===== config.mk =====
export PLATFORM = ihp-sg13g2
export DESIGN_NAME = hh_spike_detector
export DESIGN_NICKNAME = d
export VERILOG_FILES = /design/src/rtl/hh_spike_detector.sv
export SDC_FILE = /design/constraint.sdc
export NUM_CORES = 1
export LEC_CHECK = 0
export BUFFER_PORTS_ARGS = -buffer_cell sg13g2_buf_1
export CAP_MARGIN = 20
export CORE_UTILIZATION = 31
export CTS_BUF_LIST = sg13g2_buf_8 sg13g2_buf_16
export CTS_CLUSTER_SIZE = 5
export DETAILED_ROUTE_END_ITERATION = 8
export GPL_TIMING_DRIVEN = 0
export PLACE_DENSITY = 0.54
export SETUP_SLACK_MARGIN = 0.15
export SLEW_MARGIN = 10
export SYNTH_ARGS = -nofsm -noshare
export SYNTH_HDL_FRONTEND = slang
export SYNTH_SLANG_ARGS = --single-unit

===== constraint.sdc =====
create_clock -name clk -period 1.25 [get_ports clk]
set_input_delay 0.0625 -clock clk [delete_from_list [all_inputs] [get_ports clk]]
set_output_delay 0.0625 -clock clk [all_outputs]
set_load 0.01 [all_outputs]

===== src/rtl/hh_spike_detector.sv =====
// Spike detector for a Hodgkin-Huxley membrane-voltage stream: threshold
// crossing with refractory period and hysteresis re-arm, plus spike counting
// and an inter-spike-interval (ISI) output buffer.
// Latency: spike pulses 1 cycle after the spike sample's edge; a new ISI is
// presented on that same edge.
// Backpressure: one-entry ISI buffer (isi_valid/isi_ready); an interval that
// arrives while the buffer is full and not draining is dropped and sets the
// sticky overrun flag.
//
// Ports:
//   clk, rst              clock, asynchronous active-high reset
//   v_in, v_valid         signed Q9.5 voltage sample and its strobe
//   spike                 one-cycle registered spike pulse
//   spike_count           saturating spike count since reset
//   isi_data, isi_valid   interval in valid samples, with valid flag
//   isi_ready             consumer accepts isi_data
//   overrun               sticky: an interval was dropped
//   armed                 detector is ready to fire
module hh_spike_detector #(
  parameter int                      WIDTH   = 14,
  parameter logic signed [WIDTH-1:0] V_TH    = 14'b000000000_00000,
  parameter logic signed [WIDTH-1:0] V_REARM = 14'b111011000_00000,
  parameter int                      REFRAC  = 8,
  parameter int                      ISI_W   = 16
) (
  input  logic             clk,
  input  logic             rst,
  input  logic [WIDTH-1:0] v_in,
  input  logic             v_valid,
  output logic             spike,
  output logic [ISI_W-1:0] spike_count,
  output logic [ISI_W-1:0] isi_data,
  output logic             isi_valid,
  input  logic             isi_ready,
  output logic             overrun,
  output logic             armed
);

  localparam int RC_W = (REFRAC < 2) ? 1 : $clog2(REFRAC + 1);
  localparam logic [ISI_W-1:0] CNT_MAX = {ISI_W{1'b1}};

  typedef enum logic [1:0] {ARMED, REFRACT, WAIT_REARM} state_t;

  state_t            state_q, state_d;
  logic [RC_W-1:0]   rc_q, rc_d;
  logic [ISI_W-1:0]  ivl_q, ivl_d;
  logic              seen_q, seen_d;
  logic              spike_q, spike_d;
  logic [ISI_W-1:0]  cnt_q, cnt_d;
  logic [ISI_W-1:0]  isi_dat_q, isi_dat_d;
  logic              isi_vld_q, isi_vld_d;
  logic              ovr_q, ovr_d;

  logic signed [WIDTH-1:0] vs;
  logic                    spike_smp;
  logic [ISI_W-1:0]        ivl_inc;

  assign vs      = $signed(v_in);
  // Saturating "counter + 1": the interval includes the spike sample itself.
  assign ivl_inc = (ivl_q == CNT_MAX) ? CNT_MAX : ivl_q + 1'b1;

  always_comb begin
    state_d   = state_q;
    rc_d      = rc_q;
    ivl_d     = ivl_q;
    seen_d    = seen_q;
    spike_d   = 1'b0;
    cnt_d     = cnt_q;
    isi_dat_d = isi_dat_q;
    isi_vld_d = isi_vld_q;
    ovr_d     = ovr_q;
    spike_smp = 1'b0;

    if (v_valid) begin
      case (state_q)
        ARMED: begin
          if (vs >= V_TH) begin
            spike_smp = 1'b1;
            if (REFRAC == 0) begin
              state_d = WAIT_REARM;
            end else begin
              state_d = REFRACT;
              rc_d    = RC_W'(REFRAC);
            end
          end
        end
        REFRACT: begin
          if (rc_q <= RC_W'(1)) state_d = WAIT_REARM;
          else                  rc_d    = rc_q - 1'b1;
        end
        WAIT_REARM: begin
          // Hysteresis: only a clearly repolarised sample re-arms, and that
          // sample is never itself a spike.
          if (vs <= V_REARM) state_d = ARMED;
        end
        default: state_d = WAIT_REARM;
      endcase

      if (spike_smp) ivl_d = '0;
      else           ivl_d = ivl_inc;
    end

    if (isi_vld_q && isi_ready) isi_vld_d = 1'b0;

    if (spike_smp) begin
      spike_d = 1'b1;
      seen_d  = 1'b1;
      if (cnt_q != CNT_MAX) cnt_d = cnt_q + 1'b1;
      // The first spike only starts the interval counter.
      if (seen_q) begin
        if (!isi_vld_q || isi_ready) begin
          isi_dat_d = ivl_inc;
          isi_vld_d = 1'b1;
        end else begin
          ovr_d = 1'b1;
        end
      end
    end
  end

  always_ff @(posedge clk or posedge rst) begin
    if (rst) begin
      state_q   <= WAIT_REARM;
      rc_q      <= '0;
      ivl_q     <= '0;
      seen_q    <= 1'b0;
      spike_q   <= 1'b0;
      cnt_q     <= '0;
      isi_dat_q <= '0;
      isi_vld_q <= 1'b0;
      ovr_q     <= 1'b0;
    end else begin
      state_q   <= state_d;
      rc_q      <= rc_d;
      ivl_q     <= ivl_d;
      seen_q    <= seen_d;
      spike_q   <= spike_d;
      cnt_q     <= cnt_d;
      isi_dat_q <= isi_dat_d;
      isi_vld_q <= isi_vld_d;
      ovr_q     <= ovr_d;
    end
  end

  assign spike       = spike_q;
  assign spike_count = cnt_q;
  assign isi_data    = isi_dat_q;
  assign isi_valid   = isi_vld_q;
  assign overrun     = ovr_q;
  assign armed       = (state_q == ARMED);

endmodule


==> metrics.md <==
| Metric | Value |
|---|---|
| Synth unique cells | 28 |
| N_taps | 0 |
| Worst Clk Skew | 4.39 ps |
| Die Outline Area | 27900 um2 |
| Routed vias | 2712 |
| Final WL | 12000 um |
| Syn nets | 340 |
| Antenna diodes | 0 |
| Tmin final | 1360 ps |
| Simple-gate portion of the synthesized area | 20.3% |
| Share of layout cells above drive strength 1 | 21.6% |
| Placeable Area | 16900 um2 |
| XOR/XNOR Fraction of Synth Area | 4.02% |
| Final Hold Viols | 0 |
| Multi-input logic area | 2490 um2 |
| Cell Area, Synth | 5410 um2 |
| I/O pin total | 54 |
| DRT iter0 DRCs | 152 |
| Design area | 7560 um2 |
| TritonCTS clock tree | done |
| Final ANT Viol Nets | 0 |
| Filler Cells Inserted | 1022 |
| Compound-Gate Fraction of Synth Area | 16.1% |
| DRC viols | 0 |
| Main combinational cell family by area after synthesis | simple AND/OR/NAND/NOR gates |
| Largest cells by area after synthesis | dfrbpq_1 (53%), a21oi_1 (6.0%), o21ai_1 (5.0%) |
| Total global routing overflow | 0 |
| Area post-placement | 5990 um2 |
| FP Rows | 34 |
| Status | complete, but fails checks |
| TNS Setup | -2040 ps |
| Peak VDD IR | 8.37 mV |
| FMAX | 735 MHz |
| GR Util All Layers | 5.99% |
| Clock Path Buffers | 2 |
| Dpl hpwl | 8520 um |
| Yosys top cell area share | 52.5% |
| Avg Inst Size Synth | 16.8 um2 |
| Final WS setup | -110 ps |
| Cells after synthesis | 322 |
| Die H | 167 um |
| Final Slew Violations | 0 |
| Failing checks | fanout limit, setup timing |
| Max-fanout violation count | 1 |
| Main flop type after synthesis | dfrbpq_1 |
| Worst endpoint required time | 1420 ps |
| Worst-skew pair later-pin latency | 290 ps |
| Placer Congestion | 0.571 |
| Clk slew on worst S/H paths | 30 ps |
| Register area | 2860 um2 |
| H-tree depth | 4 |
| Final period util | 109% |
| Largest net degree at the start of global routing | 17 |
| WL/cell | 25.7 um |
| Synth cell count leaders | dfrbpq_1 (58), a21oi_1 (36), o21ai_1 (30), nand2_1 (27), nor2_1 (23) |
| Crit path DAT | 1530 ps |
| YS warnings | 1 |
| Sequential area share after synthesis | 52.5% |
| Initial core utilization | 32.0% |
| Global-route wire length before repair | 18800 um |
| Critical Setup Path Class | reg -> reg |
| Leak Pwr | 0.635 uW |
| Fin nets | 472 |
| Final Power | 6700 uW |
| Final setup fails | 32 |
| RSZ-0062 raised after global routing | yes |
| Relative slew slack | 89.6% |
| Via-to-Cell Ratio | 5.81 |
| HP Class | in -> reg |
| Startpoint types | flop |
| Worst-Margin Slew | 260 ps |
| Root Buffer | buf_8 |
| Num Clock Sinks | 58 |
| Number of antenna violations at the first check in global routing | 0 |
| CTS buffer count | 17 |
| P&R area growth vs syn | 39.8% |
| IO Port Bufs | 52 |
| Die W | 167 um |
| DRT Pass-1 Iters | 5 |
| Vias in the first global route | 2864 |
| Pwr dens | 886 nW/um2 |
| Area leader, netlist | dfrbpq_1 |
| Worst setup EP type | flop |
| Top-count cell post-synth | dfrbpq_1 |
| Max-cap violation count | 0 |
| #FFs+latches synth | 58 |
| Post-synthesis mux area share | 2.35% |
| CP Max Fanout | 7 |
per-stage QoR:
step	util (%)	setup slack (ps)	hold slack [ps]	instances
floorplan	-	2.01	200	322
global placement	34.5	-221	270	374
detailed placement	35.4	-591	276	395
CTS	42.9	-138	19.7	447
global route	44.7	-208	26.0	467
finish	44.7	-110	38.3	467
registers in the layout (all words and copies together), names as in the netlist:
name         count
seen_q           1
spike_count     16
state_q          2
spike            1
isi_valid        1
rc_q             4
ivl_q           16
overrun          1
isi_data        16
critical path, cell delays in order (launching register included):
cell	delay, ps
dfrbpq_2	190
buf_8	70
buf_16	60
nand4_1	90
buf_2	110
nor4_2	120
nand3_1	160
buf_8	120
buf_4	80
buf_16	80
and2_1	80
o21ai_1	80
layout make-up:
cell class                      instances  area share, %
Sequential cell                        58           37.9
Multi-Input combinational cell        231           32.9
Timing Repair Buffer                  113           14.0
Clock buffer                           17           9.91
Buffer                                 16           3.02
Inverter                               17           1.25
Clock inverter                         15           1.08
placed cells by master (no fill, tap or decap), drive strengths merged:
master         n
buf          145
dfrbpq        58
a21oi         36
inv           32
o21ai         30
nand2         27
nor2          23
a21o          18
and2          12
nand3         10
nor3          10
nand2b         9
nand4          8
xnor2          8
xor2           7
mux2           7
nor4           6
and4           4
a22oi          4
and3           4
nor2b          4
or2            2
or4            1
or3            1
dlygate4sd3    1
routing by layer:
metal / global-route usage [%] / routed length (um)
Metal3: 9.60 / 5420
Metal2: 15.0 / 6300
Metal5: 0 / 0
Metal4: 0 / 290
where the power goes:
part / switching, uW / internal, uW
Sequential: 148 / 2930
Combinational: 488 / 435
Clock: 751 / 1950
Total: 1390 / 5310
what timing repair did:
| action | 4_1_cts | 5_1_grt |
|---|---|---|
| cloned | 0 | 0 |
| pin swaps | 16 | 22 |
| gates resized for setup | 47 | 33 |
| setup endpoints to repair | 52 | 47 |
| hold endpoints to repair | 1 | 0 |
| hold buffers | 1 | 0 |
| setup buffers | 19 | 20 |
cell families (layout without fill, tap and decap cells):
kind of cell | Yosys count | after routing
simple gates | 121 | 121
compound gates | 88 | 88
flops | 58 | 58
buf+inv | 33 | 178
xor+xnor | 15 | 15
mux | 7 | 7
worst paths after layout:
path                        startpoint         endpoint  slack [ps]  cells after the start
max                           ivl_q[3]         ivl_q[0]        -110                     11
min                           v_in[13]       state_q[1]          40                      3
max reg2reg                   ivl_q[3]         ivl_q[0]        -110                     11
min reg2reg                isi_data[0]      isi_data[0]         280                      2
max in group asynchronous          rst      isi_data[6]         740                      4
min in group asynchronous          rst  spike_count[15]         140                      3
Note: power is estimated with default switching activity, not from simulation.
